This run uses the IHP SG13G2 PDK with a modified .lib file. The gates' delay, capacitance and power values were changed, so the results differ from those of the original IHP SG13G2. The other PDK files (.lef, .gds, wire RC) are unchanged.

--- config.mk ---
export PLATFORM = ihp-sg13g2
export DESIGN_NAME = ram_16x8_flat
export DESIGN_NICKNAME = d
export VERILOG_FILES = /design/src/rtl/ram_16x8_if.sv /design/src/rtl/ram_16x8.sv /design/src/flat_wrapper.sv
export SDC_FILE = /design/constraint.sdc
export NUM_CORES = 1
export LEC_CHECK = 0
export ABC_AREA = 1
export BUFFER_PORTS_ARGS = -buffer_cell sg13g2_buf_2
export CAP_MARGIN = 40
export CORE_ASPECT_RATIO = 2
export CORE_MARGIN = 24
export CORE_UTILIZATION = 50
export DETAILED_ROUTE_END_ITERATION = 10
export LIB_FILES = /design/modified/sg13g2_stdcell_typ_1p20V_25C.lib
export PLACE_DENSITY = 0.68
export SYNTH_ARGS = -nofsm -noshare
export SYNTH_HDL_FRONTEND = slang
export SYNTH_SLANG_ARGS = --single-unit
--- constraint.sdc ---
create_clock -name clk -period 1.49 [get_ports clk]
set_input_delay 0.149 -clock clk [delete_from_list [all_inputs] [get_ports clk]]
set_output_delay 0.149 -clock clk [all_outputs]
set_load 0.05 [all_outputs]
--- src/rtl/ram_16x8_if.sv ---
// CPU bus and program-loader signals between the
// controller side (master) and ram_16x8 (slave).
interface ram_16x8_if #(
  parameter int ADDR_W = 4,
  parameter int DATA_W = 8
);
  logic [ADDR_W-1:0] addr;
  logic [DATA_W-1:0] d_in;
  logic              ri;
  logic              ro;
  logic [DATA_W-1:0] ram_out;
  logic              rd_valid;
  logic              prog;
  logic              ld_valid;
  logic [DATA_W-1:0] ld_data;
  logic              ld_ready;
  logic [ADDR_W:0]   ld_count;
  logic              ld_done;
  logic              busy;

  modport master (
    output addr, d_in, ri, ro,
    output prog, ld_valid, ld_data,
    input  ram_out, rd_valid,
    input  ld_ready, ld_count,
    input  ld_done, busy
  );

  modport slave (
    input  addr, d_in, ri, ro,
    input  prog, ld_valid, ld_data,
    output ram_out, rd_valid,
    output ld_ready, ld_count,
    output ld_done, busy
  );
endinterface

--- src/rtl/ram_16x8.sv ---
// 16x8 RAM behind the MAR with registered reads and a
// valid/ready program loader that fills words from 0.
module ram_16x8 #(
  parameter int ADDR_W = 4,
  parameter int DATA_W = 8,
  parameter int DEPTH  = 2**ADDR_W
) (
  input  logic      clk,
  input  logic      clr,
  ram_16x8_if.slave bus
);
  localparam int CNT_W = ADDR_W + 1;

  typedef enum logic [1:0] {
    RUN  = 2'd0,
    LOAD = 2'd1,
    DONE = 2'd2
  } state_e;

  state_e            state_q, state_d;
  logic [ADDR_W-1:0] ptr_q, ptr_d;
  logic [CNT_W-1:0]  cnt_q, cnt_d;
  logic [DATA_W-1:0] out_q, out_d;
  logic              rdv_q, rdv_d;
  logic [DATA_W-1:0] mem_q [DEPTH];

  logic              we;
  logic [ADDR_W-1:0] waddr;
  logic [DATA_W-1:0] wdata;

  always_comb begin
    state_d = state_q;
    ptr_d   = ptr_q;
    cnt_d   = cnt_q;
    out_d   = out_q;
    rdv_d   = 1'b0;
    we      = 1'b0;
    waddr   = bus.addr;
    wdata   = bus.d_in;
    unique case (state_q)
      RUN: begin
        if (bus.ri) begin
          we = 1'b1;
        end else if (bus.ro) begin
          out_d = mem_q[bus.addr];
          rdv_d = 1'b1;
        end
        if (bus.prog) begin
          state_d = LOAD;
          ptr_d   = '0;
          cnt_d   = '0;
        end
      end
      LOAD: begin
        // prog drop wins over a same-cycle accept
        if (!bus.prog) begin
          state_d = RUN;
        end else if (bus.ld_valid) begin
          we    = 1'b1;
          waddr = ptr_q;
          wdata = bus.ld_data;
          cnt_d = cnt_q + CNT_W'(1);
          if (cnt_q == CNT_W'(DEPTH - 1)) begin
            state_d = DONE;
          end else begin
            ptr_d = ptr_q + ADDR_W'(1);
          end
        end
      end
      DONE: begin
        if (!bus.prog) state_d = RUN;
      end
      default: state_d = RUN;
    endcase
  end

  always_ff @(posedge clk) begin
    if (clr) begin
      state_q <= RUN;
      ptr_q   <= '0;
      cnt_q   <= '0;
      out_q   <= '0;
      rdv_q   <= 1'b0;
      for (int i = 0; i < DEPTH; i++) begin
        mem_q[i] <= '0;
      end
    end else begin
      state_q <= state_d;
      ptr_q   <= ptr_d;
      cnt_q   <= cnt_d;
      out_q   <= out_d;
      rdv_q   <= rdv_d;
      if (we) mem_q[waddr] <= wdata;
    end
  end

  assign bus.ram_out  = out_q;
  assign bus.rd_valid = rdv_q;
  assign bus.ld_count = cnt_q;
  assign bus.ld_ready = (state_q == LOAD);
  assign bus.ld_done  = (state_q == DONE);
  assign bus.busy     = (state_q != RUN);
endmodule
--- src/flat_wrapper.sv ---
// flat-port wrapper written by rule: the top's interface ports become plain ports
module ram_16x8_flat 
#(
  parameter int ADDR_W = 4,
  parameter int DATA_W = 8,
  parameter int DEPTH  = 2**ADDR_W
)
  (clk, clr, bus_addr, bus_d_in, bus_ri, bus_ro, bus_prog, bus_ld_valid, bus_ld_data, bus_ram_out, bus_rd_valid, bus_ld_ready, bus_ld_count, bus_ld_done, bus_busy);
  ram_16x8_if #(.ADDR_W(ADDR_W), .DATA_W(DATA_W)) bus_i ();
  input  logic clk;
  input  logic clr;
  input wire logic [$bits(bus_i.addr)-1:0] bus_addr;
  input wire logic [$bits(bus_i.d_in)-1:0] bus_d_in;
  input wire logic [$bits(bus_i.ri)-1:0] bus_ri;
  input wire logic [$bits(bus_i.ro)-1:0] bus_ro;
  input wire logic [$bits(bus_i.prog)-1:0] bus_prog;
  input wire logic [$bits(bus_i.ld_valid)-1:0] bus_ld_valid;
  input wire logic [$bits(bus_i.ld_data)-1:0] bus_ld_data;
  output wire logic [$bits(bus_i.ram_out)-1:0] bus_ram_out;
  output wire logic [$bits(bus_i.rd_valid)-1:0] bus_rd_valid;
  output wire logic [$bits(bus_i.ld_ready)-1:0] bus_ld_ready;
  output wire logic [$bits(bus_i.ld_count)-1:0] bus_ld_count;
  output wire logic [$bits(bus_i.ld_done)-1:0] bus_ld_done;
  output wire logic [$bits(bus_i.busy)-1:0] bus_busy;
  assign bus_i.addr = bus_addr;
  assign bus_i.d_in = bus_d_in;
  assign bus_i.ri = bus_ri;
  assign bus_i.ro = bus_ro;
  assign bus_i.prog = bus_prog;
  assign bus_i.ld_valid = bus_ld_valid;
  assign bus_i.ld_data = bus_ld_data;
  assign bus_ram_out = bus_i.ram_out;
  assign bus_rd_valid = bus_i.rd_valid;
  assign bus_ld_ready = bus_i.ld_ready;
  assign bus_ld_count = bus_i.ld_count;
  assign bus_ld_done = bus_i.ld_done;
  assign bus_busy = bus_i.busy;
  ram_16x8 #(.ADDR_W(ADDR_W), .DATA_W(DATA_W), .DEPTH(DEPTH)) u_core (.clk(clk), .clr(clr), .bus(bus_i));
endmodule
--- ihp-sg13g2_excerpts/config.mk ---
# From ihp-sg13g2/config.mk (excerpt)
# A value set with ?= is a default, which the design's own settings replace.
export DONT_USE_CELLS += \
sg13g2_lgcp_1 \
sg13g2_sighold \
sg13g2_slgcp_1 \
sg13g2_dfrbp_2
export CORE_MARGIN ?= 17.5
export PLACE_DENSITY ?= 0.65
export MIN_ROUTING_LAYER    ?= Metal2
export MAX_ROUTING_LAYER    ?= Metal5
--- ihp-sg13g2_excerpts/tech.lef ---
# From ihp-sg13g2/lef/sg13g2_tech.lef (excerpt)
LAYER Metal1
  TYPE ROUTING ;
  DIRECTION HORIZONTAL ;
  PITCH 0.42 ;
  WIDTH 0.16 ;
END Metal1
LAYER Metal2
  TYPE ROUTING ;
  DIRECTION VERTICAL ;
  PITCH 0.48 ;
  WIDTH 0.20 ;
END Metal2
LAYER Metal3
  TYPE ROUTING ;
  DIRECTION HORIZONTAL ;
  PITCH 0.42 ;
  WIDTH 0.20 ;
END Metal3
LAYER Metal4
  TYPE ROUTING ;
  DIRECTION VERTICAL ;
  PITCH 0.48 ;
  WIDTH 0.20 ;
END Metal4
LAYER Metal5
  TYPE ROUTING ;
  DIRECTION HORIZONTAL ;
  PITCH 0.42 ;
  WIDTH 0.20 ;
END Metal5
# From ihp-sg13g2/lef/sg13g2_stdcell.lef (excerpt)
SITE CoreSite
  CLASS CORE ;
  SIZE 0.48 BY 3.78 ;
END CoreSite
--- ihp-sg13g2_excerpts/setRC.tcl ---
# From ihp-sg13g2/setRC.tcl (excerpt)
# kohm/um and pF/um, for estimates until the routed wires are extracted.
set_layer_rc -layer Metal2 -resistance 2.53519E-03 -capacitance 1.69121E-04
set_layer_rc -layer Metal3 -resistance 1.54329E-03 -capacitance 1.82832E-04
set_layer_rc -layer Metal4 -resistance 6.31424E-04 -capacitance 1.66454E-04
set_layer_rc -layer Metal5 -resistance 6.84051E-04 -capacitance 8.57431E-05
set_wire_rc -signal -resistance 2.07259E-03 -capacitance 1.73072E-04
set_wire_rc -clock -resistance 2.48603E-03 -capacitance 1.44812E-04
--- ihp-sg13g2_excerpts/modified/cells.lib ---
/* Modified .lib (not the original IHP SG13G2 values) */
/* An excerpt, not the whole library; the values are the modified ones that the flow read. Cells:
   for some kinds of gate, the type with the most instances after synthesis of run 1. It also covers
   part of the worst setup path after layout of run 1. Some of that path's arcs have their delay
   table, with only the index points near the path's slews and loads. Further tables are examples,
   with their first few index points only. Other cells, attributes and tables are omitted. */
/* /design/modified/sg13g2_stdcell_typ_1p20V_25C.lib (modified) */
library (sg13g2_stdcell_typ_1p20V_25C) {
  delay_model : table_lookup;
  capacitive_load_unit (1,pf);
  leakage_power_unit : "1pW";
  time_unit : "1ns";
  voltage_unit : "1V";
  input_threshold_pct_fall : 50;
  input_threshold_pct_rise : 50;
  nom_voltage : 1.2;
  output_threshold_pct_fall : 50;
  output_threshold_pct_rise : 50;
  slew_lower_threshold_pct_fall : 20;
  slew_lower_threshold_pct_rise : 20;
  slew_upper_threshold_pct_fall : 80;
  slew_upper_threshold_pct_rise : 80;
  power_lut_template (POWER_7x7ds1) {
    variable_1 : input_transition_time;
    variable_2 : total_output_net_capacitance;
  }
  lu_table_template (TIMING_DELAY_7x7ds1) {
    variable_1 : input_net_transition;
    variable_2 : total_output_net_capacitance;
  }
  power_lut_template (passive_POWER_7x1ds1) {
    variable_1 : input_transition_time;
  }
  cell (sg13g2_a21oi_1) {
    area : 9.072;
    cell_leakage_power : 152.254;
    pin (Y) {
      direction : "output";
      function : "!((A1*A2)+B1)";
      timing () {
        related_pin : "A1";
        timing_sense : negative_unate;
        timing_type : combinational;
        cell_rise (TIMING_DELAY_7x7ds1) {
          index_1 ("0.0186, 0.0966, 0.174");
          index_2 ("0.001, 0.0234, 0.039");
          values ( \
            "0.0520703, 0.19836, 0.298297", \
            "0.0806391, 0.23439, 0.334797", \
            "0.0962776, 0.264682, 0.366367" \
          );
        }
      }
    }
    pin (A1) {
      direction : "input";
      capacitance : 0.00367698;
    }
    pin (A2) {
      direction : "input";
      capacitance : 0.00372038;
    }
    pin (B1) {
      direction : "input";
      capacitance : 0.00351151;
    }
  }
  cell (sg13g2_buf_8) {
    area : 23.5872;
    cell_leakage_power : 824.301;
    pin (X) {
      direction : "output";
      function : "A";
      timing () {
        related_pin : "A";
        timing_sense : positive_unate;
        timing_type : combinational;
        cell_fall (TIMING_DELAY_7x7ds1) {
          index_1 ("0.0186, 0.0966, 0.174");
          index_2 ("0.001, 0.1872");
          values ( \
            "0.081953, 0.167159", \
            "0.130257, 0.217036", \
            "0.162418, 0.25201" \
          );
        }
      }
    }
    pin (A) {
      direction : "input";
      capacitance : 0.00882275;
    }
  }
  cell (sg13g2_dfrbpq_1) {
    area : 48.9888;
    cell_leakage_power : 653.46;
    pin (Q) {
      direction : "output";
      function : "IQ";
    }
    pin (CLK) {
      direction : "input";
      capacitance : 0.00265889;
      internal_power () {
        rise_power (passive_POWER_7x1ds1) {
          index_1 ("0.0186, 0.0966, 0.174");
          values ( \
            "0.00806416, 0.00778216, 0.00780144" \
          );
        }
      }
    }
    pin (D) {
      direction : "input";
      capacitance : 0.00136284;
    }
    pin (RESET_B) {
      direction : "input";
      capacitance : 0.00488319;
    }
    ff (IQ,IQN) {
      clear : "RESET_B'";
      clocked_on : "CLK";
      next_state : "D";
    }
  }
  cell (sg13g2_dfrbpq_2) {
    area : 50.8032;
    pin (Q) {
      direction : "output";
      function : "IQ";
      timing () {
        related_pin : "CLK";
        timing_sense : non_unate;
        timing_type : rising_edge;
        cell_fall (TIMING_DELAY_7x7ds1) {
          index_1 ("0.0186, 0.0966, 0.174");
          index_2 ("0.001, 0.0468");
          values ( \
            "0.225175, 0.309378", \
            "0.275904, 0.36001", \
            "0.310079, 0.394178" \
          );
        }
      }
    }
    pin (CLK) {
      direction : "input";
      capacitance : 0.0026679;
    }
    pin (D) {
      direction : "input";
      capacitance : 0.00136635;
    }
    pin (RESET_B) {
      direction : "input";
      capacitance : 0.00492549;
    }
    ff (IQ,IQN) {
      clear : "RESET_B'";
      clocked_on : "CLK";
      next_state : "D";
    }
  }
  cell (sg13g2_inv_1) {
    area : 5.4432;
    cell_leakage_power : 70.5636;
    pin (Y) {
      direction : "output";
      function : "!(A)";
      internal_power () {
        related_pin : "A";
        rise_power (POWER_7x7ds1) {
          index_1 ("0.0186, 0.0966, 0.174");
          index_2 ("0.001, 0.0234, 0.039");
          values ( \
            "0.00179168, 0.00230399, 0.00229694", \
            "0.00179115, 0.0020188, 0.00210926", \
            "0.00200765, 0.00195308, 0.00200772" \
          );
        }
      }
    }
    pin (A) {
      direction : "input";
      capacitance : 0.00352696;
    }
  }
  cell (sg13g2_inv_2) {
    area : 7.2576;
    pin (Y) {
      direction : "output";
      function : "!(A)";
      timing () {
        related_pin : "A";
        timing_sense : negative_unate;
        timing_type : combinational;
        cell_rise (TIMING_DELAY_7x7ds1) {
          index_1 ("0.0186, 0.0966, 0.174");
          index_2 ("0.001, 0.0468");
          values ( \
            "0.0168089, 0.079244", \
            "0.0316437, 0.119113", \
            "0.0388469, 0.150499" \
          );
        }
      }
    }
    pin (A) {
      direction : "input";
      capacitance : 0.0069801;
    }
  }
  cell (sg13g2_nand2_2) {
    area : 10.8864;
    pin (Y) {
      direction : "output";
      function : "!(A*B)";
      timing () {
        related_pin : "B";
        timing_sense : negative_unate;
        timing_type : combinational;
        cell_fall (TIMING_DELAY_7x7ds1) {
          index_1 ("0.0186, 0.0966, 0.174");
          index_2 ("0.001, 0.0468, 0.078");
          values ( \
            "0.0389062, 0.154495, 0.231625", \
            "0.0665324, 0.197377, 0.275339", \
            "0.0820425, 0.233975, 0.315469" \
          );
        }
      }
    }
    pin (A) {
      direction : "input";
      capacitance : 0.00508837;
    }
    pin (B) {
      direction : "input";
      capacitance : 0.00519895;
    }
  }
  cell (sg13g2_nand2b_2) {
    area : 14.5152;
    cell_leakage_power : 203.771;
    pin (Y) {
      direction : "output";
      function : "!(!A_N*B)";
    }
    pin (A_N) {
      direction : "input";
      capacitance : 0.00200171;
    }
    pin (B) {
      direction : "input";
      capacitance : 0.00511025;
    }
  }
  cell (sg13g2_nor2b_2) {
    area : 12.7008;
    pin (Y) {
      direction : "output";
      function : "!(A+!B_N)";
      timing () {
        related_pin : "A";
        timing_sense : negative_unate;
        timing_type : combinational;
        cell_rise (TIMING_DELAY_7x7ds1) {
          index_1 ("0.0186, 0.0966");
          index_2 ("0.0468, 0.078");
          values ( \
            "0.125189, 0.192819", \
            "0.151682, 0.219418" \
          );
        }
      }
    }
    pin (A) {
      direction : "input";
      capacitance : 0.00493434;
    }
    pin (B_N) {
      direction : "input";
      capacitance : 0.00233201;
    }
  }
  cell (sg13g2_nor3_1) {
    area : 9.072;
    cell_leakage_power : 78.9198;
    pin (Y) {
      direction : "output";
      function : "!(A+B+C)";
      internal_power () {
        related_pin : "C";
        rise_power (POWER_7x7ds1) {
          index_1 ("0.0186, 0.0966");
          index_2 ("0.001, 0.0234");
          values ( \
            "0.00380574, 0.00422437", \
            "0.00363279, 0.00394952" \
          );
        }
      }
    }
    pin (A) {
      direction : "input";
      capacitance : 0.00261955;
    }
    pin (B) {
      direction : "input";
      capacitance : 0.00262937;
    }
    pin (C) {
      direction : "input";
      capacitance : 0.00252192;
    }
  }
  cell (sg13g2_nor3_2) {
    area : 16.3296;
    pin (Y) {
      direction : "output";
      function : "!(A+B+C)";
      timing () {
        related_pin : "A";
        timing_sense : negative_unate;
        timing_type : combinational;
        cell_fall (TIMING_DELAY_7x7ds1) {
          index_1 ("0.174, 0.3294");
          index_2 ("0.001, 0.0468");
          values ( \
            "0.0557666, 0.123689", \
            "0.074095, 0.165629" \
          );
        }
      }
    }
    pin (A) {
      direction : "input";
      capacitance : 0.00501093;
    }
    pin (B) {
      direction : "input";
      capacitance : 0.00500407;
    }
    pin (C) {
      direction : "input";
      capacitance : 0.00484751;
    }
  }
  cell (sg13g2_o21ai_1) {
    area : 9.072;
    cell_leakage_power : 140.57;
    pin (Y) {
      direction : "output";
      function : "!((A1+A2)*B1)";
      timing () {
        related_pin : "A1";
        timing_sense : negative_unate;
        timing_type : combinational;
        cell_rise (TIMING_DELAY_7x7ds1) {
          index_1 ("0.0186, 0.0966, 0.174");
          index_2 ("0.001, 0.0234, 0.039");
          values ( \
            "0.0601573, 0.201264, 0.297886", \
            "0.0858135, 0.230429, 0.327305", \
            "0.102496, 0.255389, 0.352619" \
          );
        }
      }
    }
    pin (A1) {
      direction : "input";
      capacitance : 0.0034727;
    }
    pin (A2) {
      direction : "input";
      capacitance : 0.00344082;
    }
    pin (B1) {
      direction : "input";
      capacitance : 0.00330592;
    }
  }
  cell (sg13g2_tiehi) {
    area : 7.2576;
    cell_leakage_power : 54.5821;
    pin (L_HI) {
      direction : "output";
      function : "1";
    }
  }
  cell (sg13g2_xor2_1) {
    area : 14.5152;
    cell_leakage_power : 190.362;
    pin (X) {
      direction : "output";
      function : "(A^B)";
      timing () {
        related_pin : "A";
        timing_sense : non_unate;
        timing_type : combinational;
        cell_rise (TIMING_DELAY_7x7ds1) {
          index_1 ("0.0186, 0.0966, 0.174");
          index_2 ("0.001, 0.0234, 0.039");
          values ( \
            "0.0681224, 0.221174, 0.325998", \
            "0.101314, 0.25957, 0.364735", \
            "0.121626, 0.291891, 0.397937" \
          );
        }
      }
    }
    pin (A) {
      direction : "input";
      capacitance : 0.00551546;
    }
    pin (B) {
      direction : "input";
      capacitance : 0.00493019;
    }
  }
}
Results with the modified .lib:
Cells and area after synthesis of run 1, for the excerpt's cell types
{"cell": "inv_1", "n": 276, "total_area_um2": 1502.3}
{"cell": "nor3_1", "n": 247, "total_area_um2": 2240.8}
{"cell": "dfrbpq_1", "n": 148, "total_area_um2": 7250.3}
{"cell": "nor3_2", "n": 134, "total_area_um2": 2188.2}
{"cell": "buf_8", "n": 61, "total_area_um2": 1438.8}
{"cell": "a21oi_1", "n": 17, "total_area_um2": 154.2}
{"cell": "nor2b_2", "n": 16, "total_area_um2": 203.2}
{"cell": "o21ai_1", "n": 12, "total_area_um2": 108.9}
{"cell": "inv_2", "n": 10, "total_area_um2": 72.6}
{"cell": "nand2b_2", "n": 8, "total_area_um2": 116.1}
{"cell": "nand2_2", "n": 5, "total_area_um2": 54.4}
{"cell": "xor2_1", "n": 1, "total_area_um2": 14.5}
{"cell": "tiehi", "n": 1, "total_area_um2": 7.3}
{"cell": "types not in the excerpt (12)", "n": 400, "total_area_um2": 3559.9}
{"cell": "total", "n": 1336, "total_area_um2": 18911.5}

Slew, load and delay along the final worst setup path of run 1
Extracted parasitics: loads include the wires, and delays are computed at the effective capacitance, not at the whole load.
{"block": "layout_path_start", "path_type": "register -> register", "launch_clock_arrival_ns": 0.5121}
{"cell": "dfrbpq_2", "pins": "CLK -> Q", "edges": "rise -> fall", "wire_delay_in_ns": 0.0000, "input_slew_ns": 0.0339, "fanout": 2, "output_load_pF": 0.0139, "arc_delay_ns": 0.2588}
{"cell": "inv_2", "pins": "A -> Y", "edges": "fall -> rise", "wire_delay_in_ns": 0.0002, "input_slew_ns": 0.0465, "fanout": 2, "output_load_pF": 0.0089, "arc_delay_ns": 0.0345}
{"cell": "nand2_2", "pins": "A -> Y", "edges": "rise -> fall", "wire_delay_in_ns": 0.0000, "input_slew_ns": 0.0278, "fanout": 2, "output_load_pF": 0.0087, "arc_delay_ns": 0.0551}
{"cell": "nor3_2", "pins": "C -> Y", "edges": "fall -> rise", "wire_delay_in_ns": 0.0000, "input_slew_ns": 0.0476, "fanout": 2, "output_load_pF": 0.0200, "arc_delay_ns": 0.1062}
{"cell": "buf_8", "pins": "A -> X", "edges": "rise -> rise", "wire_delay_in_ns": 0.0001, "input_slew_ns": 0.1172, "fanout": 7, "output_load_pF": 0.0382, "arc_delay_ns": 0.1495}
{"cell": "nor2_2", "pins": "B -> Y", "edges": "rise -> fall", "wire_delay_in_ns": 0.0002, "input_slew_ns": 0.0461, "fanout": 1, "output_load_pF": 0.0062, "arc_delay_ns": 0.0259}
{"cell": "nor2_2", "pins": "B -> Y", "edges": "fall -> rise", "wire_delay_in_ns": 0.0000, "input_slew_ns": 0.0206, "fanout": 4, "output_load_pF": 0.0273, "arc_delay_ns": 0.0835}
{"cell": "nand2_2", "pins": "B -> Y", "edges": "rise -> fall", "wire_delay_in_ns": 0.0004, "input_slew_ns": 0.0947, "fanout": 2, "output_load_pF": 0.0200, "arc_delay_ns": 0.1197}
{"cell": "buf_8", "pins": "A -> X", "edges": "fall -> fall", "wire_delay_in_ns": 0.0002, "input_slew_ns": 0.0868, "fanout": 4, "output_load_pF": 0.0314, "arc_delay_ns": 0.1381}
{"cell": "buf_1", "pins": "A -> X", "edges": "fall -> fall", "wire_delay_in_ns": 0.0003, "input_slew_ns": 0.0374, "fanout": 1, "output_load_pF": 0.0056, "arc_delay_ns": 0.0934}
{"cell": "nor2b_2", "pins": "A -> Y", "edges": "fall -> rise", "wire_delay_in_ns": 0.0000, "input_slew_ns": 0.0353, "fanout": 8, "output_load_pF": 0.0650, "arc_delay_ns": 0.1691}
{"cell": "nor3_2", "pins": "A -> Y", "edges": "rise -> fall", "wire_delay_in_ns": 0.0024, "input_slew_ns": 0.2082, "fanout": 1, "output_load_pF": 0.0061, "arc_delay_ns": 0.0680}
{"cell": "nor2_2", "pins": "B -> Y", "edges": "fall -> rise", "wire_delay_in_ns": 0.0000, "input_slew_ns": 0.0441, "fanout": 1, "output_load_pF": 0.0044, "arc_delay_ns": 0.0366}
{"cell": "inv_1", "pins": "A -> Y", "edges": "rise -> fall", "wire_delay_in_ns": 0.0000, "input_slew_ns": 0.0301, "fanout": 1, "output_load_pF": 0.0024, "arc_delay_ns": 0.0247}
{"block": "layout_path_end", "t_arrival_ns": 1.8793, "t_required_ns": 1.8556, "setup_slack_ns": -0.0237}

Results with the modified .lib:
==> qor.yml, run 1 <==
syn_area_sq_um: 18900
num_io_pins: 43
path_common_cell: "nor2_2"
grt.total_usage: 0.0899
cts_tree: "done"
finalWorstSetupSlack_ns: -0.0237
critPathKind: "reg2reg"
placed_cells: 1577
violations: "fanout limit, setup timing"
pwr-share-seq: 0.378
num_antenna_cells: 0
final_antenna_net_count: 0
avgSynthCellArea_sq_um: 14.2
clock_latency_ns: 0.52
layout_min_cycle_time_ns: 1.51
setup-tns-final_ns: -0.232
yosys_warnings: 1
cts-root-to-sink-buffers: 3
metal2_length_um: 23800
drt_iter0_markers: 593
powerDensity_nw_per_um2: 452
areaGrowthSynthToFinish_pct: 26.4
setup-violations-final: 25
gp_congestion: 0.495
cp.required_ns: 1.86
drv_slew: 0
grt_pass1_wl_um: 60300
fp.dieW_um: 186
synth_top_area_frac: 0.383
cpMaxStageDelayCell: "dfrbpq_2"
synth_xor_area_frac: 0.000768
n_tap_cell: 0
floorplan.initialDensity: 0.506
hold_path.class: "in2reg"
wl_per_cell_um: 24.0
drive_gt1_frac: 0.374
fin_crit_sh: 1.02
nets: 1699
dp_slack_ns: -0.229
p_comb_frac: 0.175
vias: 9171
ys_types: 25
power_frac_clock: 0.447
final_common_cell: "inv_1"
clockRootBuffer: "buf_8"
worstHoldStart: "bus_d_in[2]"
maxSlewHeadroom: 0.851
dr.pass1.iters: 5
crit_start: "u_core.state_q[1]"
max_cap_violations: 0
synth_compound_area_frac: 0.0139
final_cell_mix: "inv_1 (259), nor3_2 (203), nor2_1 (191), nor3_1 (178), tiehi (148)"
hold_viol: 0
post-route-util: 0.640
clock_skew_ns: 0.00962
drv_fanout: 1
cp.buffers_inverters: 5
fmax_mhz: 661
synth_comb_area_leader: "simple AND/OR/NAND/NOR gates"
path_max_fanout: 8
fillers: 1909
critPathMaxStageDelay_ns: 0.26
crit_chain: "inv_2 > nand2_2 > nor3_2 > buf_8 > nor2_2 > nor2_2 > nand2_2 > buf_8 > buf_1 > nor2b_2 > nor3_2 > nor2_2 > inv_1"
dieArea_sq_um: 59900
antenna_found_initial: 0
cp-end-kind: "flip-flop"
seq_area_frac_synth: 0.383
synth_seq_cells: 148
wl_um: 40500
clk_pin_slew_ns: 0.04
swShare: 0.234
grt_max_degree: 17
yosys.area.top_type: "dfrbpq_1"
critical-path-top-delay-family: "simple AND/OR/NAND/NOR gates"
grt_pass1_vias: 8686
cp-start-kind: "flip-flop"
routed_via_density: 5.45
power_leakage_nw: 995
cts_sinks: 148
synth-simple-area-share: 0.415
rows: 72
syn_inst: 1336
io_buffers: 42
crit_arrival_ns: 1.88
yosys-top-cells-area: "dfrbpq_1 (38%), nor3_1 (12%), nor3_2 (12%)"
r2r-start: "u_core.state_q[1]"
internal-power_mw: 8.28
status: "finished with violations"
overflow: 0
cts_buffers: 49
peakVddDrop_mv: 18.4
drc: 0
worstMarginPinSlew_ns: 0.373
netSwitchingPower_mw: 2.53
rsz0062_at_grt: "yes"
finalNonFillerCells: 1683
htreeDepth: 5
wl_metal4_um: 2410
fp.coreArea_sq_um: 37400
die_h_um: 323
wl_metal3_um: 14200
synth_mux_area_frac: 0
hpwl_um: 29900
flip-flops by register name, summed over array words and instances (netlist names):
register and count:
u_core.bus.ld_count 5, u_core.bus.ram_out 8, u_core.ptr_q 4, u_core.bus.rd_valid 1, u_core.state_q 2, u_core.mem_q 128
per-stage QoR:
step                instance area, sq um  hold slack [ns]  power, mW
global placement                   20400            0.349       5.64
detailed placement                 20500            0.346       5.65
floorplan                          20000            0.347       5.25
finish                             23900           0.0956       10.8
CTS                                22400           0.0205       10.5
global route                       23900           0.0668       11.2
cell type report:
type                       count  area [sq um]  share of cell area
timing repair buffer         248          3640               0.152
sequential                   148          7250               0.303
tie                          148          1070              0.0449
multi-input combinational    787          8660               0.362
clock buffer                  61          1610              0.0675
inverter                     291          1670              0.0697
worst paths after layout:
kind	endpoint	slack, ns	cells past startpoint
worst min register to register	u_core.bus.ram_out[2]	0.36	2
worst max-delay path	u_core.mem_q[15][1]	-0.02	13
worst min-delay path	u_core.mem_q[6][2]	0.1	6
worst max register to register	u_core.mem_q[15][1]	-0.02	13
power groups by stage:
| stage | Clock [mW] | Sequential [mW] | Combinational, mW |
|---|---|---|---|
| floorplan | 0 | 4.18 | 1.08 |
| global route | 5.06 | 4.10 | 2.02 |
| CTS | 4.86 | 4.09 | 1.60 |
| finish | 4.83 | 4.09 | 1.89 |
| detailed placement | 0 | 4.13 | 1.52 |
| global placement | 0 | 4.13 | 1.51 |
cell usage after synthesis:
master / number
inv_1: 276
nor3_1: 247
nor2_1: 196
dfrbpq_1: 148
nor2_2: 138
nor3_2: 134
buf_8: 61
buf_1: 37
a21oi_1: 17
nor2b_2: 16
o21ai_1: 12
inv_2: 10
nand2b_2: 8
buf_2: 7
nor2b_1: 6
nand2_2: 5
inv_4: 4
nor4_1: 4
buf_16: 2
buf_4: 2
nand2_1: 2
inv_8: 1
nand3_1: 1
tiehi: 1
xor2_1: 1
cell families (layout without fill, tap and decap cells):
logic type / count (synthesis) / count (layout)
AO/OA/AOI/OAI: 29 / 29
XOR/XNOR: 1 / 1
buffers and inverters: 400 / 600
flip-flops: 148 / 148
other: 1 / 148
AND/OR/NAND/NOR: 757 / 757
repair_timing:
item / CTS / global route
setup endpoints to repair: 101 / 132
hold buffers: 4 / 0
setup buffers: 11 / 31
hold endpoints to repair: 3 / 0
gates resized for setup: 23 / 162
pin swaps: 2 / 53
metal layers:
layer,share of wire,track usage,vias up
Metal3,0.35,0.113,295
Metal2,0.59,0.257,4108
Metal4,0.060,0.00662,5
Metal1,-,-,4763
Metal5,0.0011,0,-
tightest hold or removal path: cells and delay by family:
| family | cells | cell delay, ns |
|---|---|---|
| AO/OA/AOI/OAI | 1 | 0.12 |
| buffers and inverters | 3 | 0.22 |
| AND/OR/NAND/NOR | 2 | 0.08 |
Power figures use the tool's default switching activity.
==> run 2: changes to the inputs <==
--- a/config.mk
+++ b/config.mk
@@ -5,7 +5,6 @@
 export SDC_FILE = /design/constraint.sdc
 export NUM_CORES = 1
 export LEC_CHECK = 0
-export ABC_AREA = 1
 export BUFFER_PORTS_ARGS = -buffer_cell sg13g2_buf_2
 export CAP_MARGIN = 40
 export CORE_ASPECT_RATIO = 2
@@ -13,7 +12,7 @@
 export CORE_UTILIZATION = 50
 export DETAILED_ROUTE_END_ITERATION = 10
 export LIB_FILES = /design/modified/sg13g2_stdcell_typ_1p20V_25C.lib
-export PLACE_DENSITY = 0.68
+export PLACE_DENSITY = 0.69
 export SYNTH_ARGS = -nofsm -noshare
 export SYNTH_HDL_FRONTEND = slang
 export SYNTH_SLANG_ARGS = --single-unit
Results with the modified .lib:
==> run 2 against run 1 <==
The flow still finishes with violations (fanout limit, setup timing). Flip-flop and latch count unchanged. Count of clock-buffer cells in the layout grew 1. Worst setup slack better by 0.0039 ns. Die area down 17%. Critical path type unchanged.
==> qor.yml, run 2 <==
cp-start-kind: "flip-flop"
placed_cells: 943
clock_latency_ns: 0.51
cpMaxStageDelayCell: "dfrbpq_2"
routed_via_density: 5.92
setup-violations-final: 8
wl_um: 28900
hold_viol: 0
pwr-share-seq: 0.424
finalNonFillerCells: 1026
cp.buffers_inverters: 3
largest_register_ffs: 128
fp.dieW_um: 170
vias: 6071
die_h_um: 293
path_max_fanout: 8
hold_path.class: "in2reg"
peakVddDrop_mv: 11.7
power_frac_clock: 0.512
cp-end-kind: "flip-flop"
yosys-top-cells-area: "dfrbpq_1 (48%), mux2_1 (18%), nor2b_1 (7.9%)"
yosys_warnings: 1
critPathKind: "reg2reg"
synth_most_common_cell: "dfrbpq_1"
final_common_cell: "tiehi"
hpwl_um: 22000
wl_metal4_um: 1170
fmax_mhz: 662
internal-power_mw: 7.66
power_mw: 9.40
drv_slew: 0
power_leakage_nw: 789
clockRootBuffer: "buf_8"
cts_tree: "done"
htreeDepth: 5
clock_skew_ns: 0.00743
gp_congestion: 0.482
finalWorstSetupSlack_ns: -0.0198
n_tap_cell: 0
areaGrowthSynthToFinish_pct: 26.4
ys.flop_type: "dfrbpq_1"
metal2_length_um: 17600
cts-root-to-sink-buffers: 3
grt_pass1_vias: 6240
seq_area_frac_synth: 0.485
wl_metal3_um: 10100
avgSynthCellArea_sq_um: 20.6
fp.coreArea_sq_um: 29500
syn_inst: 728
final_cell_mix: "tiehi (148), dfrbpq_1 (147), mux2_1 (144), nor2b_1 (131), buf_8 (68)"
rsz0062_at_grt: "yes"
drv_fanout: 1
cts_buffers: 49
grt_max_degree: 17
drive_gt1_frac: 0.187
final_antenna_net_count: 0
dieArea_sq_um: 49800
synth_seq_cells: 148
netSwitchingPower_mw: 1.74
antenna_found_initial: 0
floorplan.initialDensity: 0.507
clk_pin_slew_ns: 0.04
yosys.area.top_type: "dfrbpq_1"
num_antenna_cells: 0
crit_arrival_ns: 1.86
syn_area_sq_um: 15000
cp.required_ns: 1.84
worstMarginPinSlew_ns: 0.252
maxSlewHeadroom: 0.899
drt_iter0_markers: 448
fillers: 1403
swShare: 0.185
p_comb_frac: 0.064
regMostFlops: "u_core.mem_q"
setup-tns-final_ns: -0.0854
post-route-util: 0.641
overflow: 0
io_buffers: 42
grt.total_usage: 0.0802
max_cap_violations: 0
layout_min_cycle_time_ns: 1.51
powerDensity_nw_per_um2: 497
critical-path-top-delay-family: "buffers and inverters"
fin_crit_sh: 1.01
violations: "fanout limit, setup timing"
grt_pass1_wl_um: 44500
num_io_pins: 43
synth_common_cells: "dfrbpq_1 (148), mux2_1 (145), nor2b_1 (131)"
critPathMaxStageDelay_ns: 0.25
nets: 1041
synth_top_area_frac: 0.485
dp_slack_ns: -0.0901
drc: 0
ys_types: 34
dr.pass1.iters: 5
wl_per_cell_um: 28.1
status: "finished with violations"
cts_sinks: 148
crit_chain: "nor2b_2 > nand3_1 > buf_4 > buf_1 > or4_1 > a21oi_2 > buf_8 > mux2_1"
rows: 64
## run 2: cell types whose count changed in the layout (fill, tap and decap cells not counted), sizes merged, moves of 27 or more
cell / delta
mux2: +145
nor3: -353
nor2b: +110
buf: -91
inv: -285
mux4: +27
nor2: -322
## run 2: worst paths after layout
kind	end	cells after the start	slack (ns)	startpoint
max	u_core.mem_q[1][3]	8	-0.02	u_core.state_q[0]
min	u_core.bus.rd_valid	4	0.07	bus_ri
max reg2reg	u_core.mem_q[1][3]	8	-0.02	u_core.state_q[0]
min reg2reg	u_core.bus.ld_count[0]	2	0.40	u_core.bus.ld_count[0]
## run 2: power by group through the flow
stage          clock network (mW)  registers [mW]  logic, mW
3_5_place_dp                    0            4.03      0.549
2_1_floorplan                   0            4.03      0.445
4_1_cts                      4.84            3.98      0.582
5_1_grt                      5.05            3.98      0.650
3_3_place_gp                    0            4.02      0.540
6_report                     4.81            3.98      0.603
## run 2: what timing repair did
action                     CTS  global route
setup endpoints to repair   88            92
setup buffers                0             3
hold endpoints to repair    12             1
pin swaps                    2             9
hold buffers                16             2
cloned                       0             0
gates resized for setup     13            12
## run 2: cell type report
type	count	area, sq um	area share
Inverter	6	32.7	0.00173
Clock buffer	62	1620	0.0857
Multi-Input combinational cell	492	6760	0.357
Tie cell	148	1070	0.0568
Timing Repair Buffer	170	2170	0.115
Sequential cell	148	7250	0.384
## run 2: layer usage
layer / share of wire / vias up / GRT usage
Metal4: 0.040 / 2 / 0.00144
Metal3: 0.35 / 184 / 0.0987
Metal5: 0.000069 / - / 0
Metal1: - / 3118 / -
Metal2: 0.61 / 2767 / 0.236
## run 2: per-stage QoR
step                area (sq um)  hold WS [ns]
global route               18900        0.0769
finish                     18900        0.0675
detailed placement         16800         0.386
global placement           16800         0.373
floorplan                  16500         0.287
CTS                        18800        0.0213
## run 2: cells by family after synthesis
family | Yosys count | synth area share
buf+inv | 87 | 0.0717
mux | 172 | 0.245
flops | 148 | 0.485
xor+xnor | 2 | 0.00194
other cells | 1 | 0.000485
simple gates | 276 | 0.169
compound gates | 42 | 0.0278
## run 2: worst min-delay path, cell delays in order
cell	delay, ns
buf_2	0.08
nand2b_1	0.14
nor3_1	0.07
buf_1	0.09
==> run 3: changes to the inputs <==
--- a/config.mk
+++ b/config.mk
@@ -12,6 +12,7 @@
 export CORE_UTILIZATION = 50
 export DETAILED_ROUTE_END_ITERATION = 10
 export LIB_FILES = /design/modified/sg13g2_stdcell_typ_1p20V_25C.lib
+export MAX_ROUTING_LAYER = Metal4
 export PLACE_DENSITY = 0.69
 export SYNTH_ARGS = -nofsm -noshare
 export SYNTH_HDL_FRONTEND = slang
Results with the modified .lib:
==> run 3 against run 2 <==
Flip-flop and latch count unchanged. Critical path depth unchanged. Register-to-register slack about the same. The run still ends with fanout limit, setup timing unresolved. Largest power group unchanged. Final cell count unchanged. First-iteration DRC count up 6.3%. Sequential share of layout area about the same. Maximum frequency up 0.46%. Global-route usage up 3.1 points.
==> qor.yml, run 3 (synthesized netlist as in run 2, its figures left out) <==
hpwl_um: 22000
clock_latency_ns: 0.51
clk_pin_slew_ns: 0.04
final_antenna_net_count: 0
cp-end-kind: "flip-flop"
fin_crit_sh: 1.01
n_tap_cell: 0
vias: 6098
rows: 64
setup-violations-final: 7
worstMarginPinSlew_ns: 0.252
htreeDepth: 5
wl_um: 28900
cpMaxStageDelayCell: "dfrbpq_2"
final_cell_mix: "tiehi (148), dfrbpq_1 (147), mux2_1 (144), nor2b_1 (131), buf_8 (69)"
post-route-util: 0.641
status: "finished with violations"
cts_tree: "done"
fp.coreArea_sq_um: 29500
critPathMaxStageDelay_ns: 0.25
max_cap_violations: 0
final_common_cell: "tiehi"
hold_viol: 0
grt_max_degree: 17
dr.pass1.iters: 4
cts-root-to-sink-buffers: 3
routed_via_density: 5.94
layout_min_cycle_time_ns: 1.50
path_max_fanout: 8
cts_sinks: 148
design_area_sq_um: 18900
areaGrowthSynthToFinish_pct: 26.4
violations: "fanout limit, setup timing"
drc: 0
hold_slack_ns: 0.0690
regMostFlops: "u_core.mem_q"
dieArea_sq_um: 49800
io_buffers: 42
largest_register_ffs: 128
cp.required_ns: 1.84
gp_congestion: 0.592
wl_metal4_um: 1050
antenna_found_initial: 0
num_antenna_cells: 0
crit_arrival_ns: 1.85
drv_slew: 0
rsz0062_at_grt: "yes"
nets: 1041
finalWorstSetupSlack_ns: -0.0129
hold_path.class: "in2reg"
crit_chain: "nor2b_2 > nand3_1 > buf_4 > buf_1 > or4_1 > a21oi_2 > buf_8 > mux2_1"
drive_gt1_frac: 0.187
finalNonFillerCells: 1026
grt.total_usage: 0.111
fp.dieW_um: 170
maxSlewHeadroom: 0.899
peakVddDrop_mv: 11.6
powerDensity_nw_per_um2: 496
grt_pass1_vias: 6280
overflow: 0
cts_buffers: 49
floorplan.initialDensity: 0.507
power_leakage_nw: 789
drt_iter0_markers: 476
fmax_mhz: 665
metal2_length_um: 17700
placed_cells: 943
die_h_um: 293
clock_skew_ns: 0.00618
power_mw: 9.39
placed_cell_area_sq_um: 16800
grt_pass1_wl_um: 44700
cp-start-kind: "flip-flop"
num_io_pins: 43
clockRootBuffer: "buf_8"
critPathKind: "reg2reg"
wl_metal3_um: 10200
drv_fanout: 1
wl_per_cell_um: 28.2
run 3: layout make-up:
class | count | area (sq um)
Fill cell | 1402 | 10600
Tie cell | 148 | 1070
Clock buffer | 62 | 1620
Timing Repair Buffer | 170 | 2180
Inverter | 6 | 32.7
Sequential cell | 148 | 7250
Multi-Input combinational cell | 492 | 6760
run 3: metal layers:
metal / GRT usage / share of wire / up-vias
Metal2: 0.236 / 0.61 / 2815
Metal3: 0.0989 / 0.35 / 165
Metal1: - / - / 3118
Metal5: - / 0 / -
Metal4: 0.00117 / 0.036 / 0
run 3: metrics by stage:
step,setup TNS [ns],setup WS [ns]
floorplan,-10.49,-0.152
global placement,-0.156,-0.0388
detailed placement,-0.459,-0.0901
CTS,0,0.000134
global route,-2.56,-0.0861
finish,-0.0452,-0.0129
run 3: what timing repair did:
item / 4_1_cts / 5_1_grt
endpoints found under the hold margin: 12 / 1
endpoints found under the setup margin: 88 / 91
setup buffers: 0 / 3
hold buffers: 16 / 2
pin swaps: 2 / 9
cloned: 0 / 0
gates resized for setup: 13 / 13
run 3: report_power, final:
group | switching (mW) | internal, mW
clock | 1.41 | 3.39
combinational | 0.305 | 0.300
sequential | 0.0172 | 3.97
run 3: final timing paths:
check,from,end,slack (ns),cells after the start
max reg2reg,u_core.state_q[0],u_core.mem_q[1][3],-0.01,8
min,bus_ri,u_core.bus.rd_valid,0.07,4
min reg2reg,u_core.bus.ld_count[0],u_core.bus.ld_count[0],0.40,2
max,u_core.state_q[0],u_core.mem_q[1][3],-0.01,8
run 3: worst max-delay path, delay by kind of cell, from the launching register on:
| kind | cells | cell delay, ns |
|---|---|---|
| simple gates | 3 | 0.39 |
| buf+inv | 3 | 0.44 |
| mux | 1 | 0.15 |
| compound gates | 1 | 0.12 |
| flops | 1 | 0.25 |
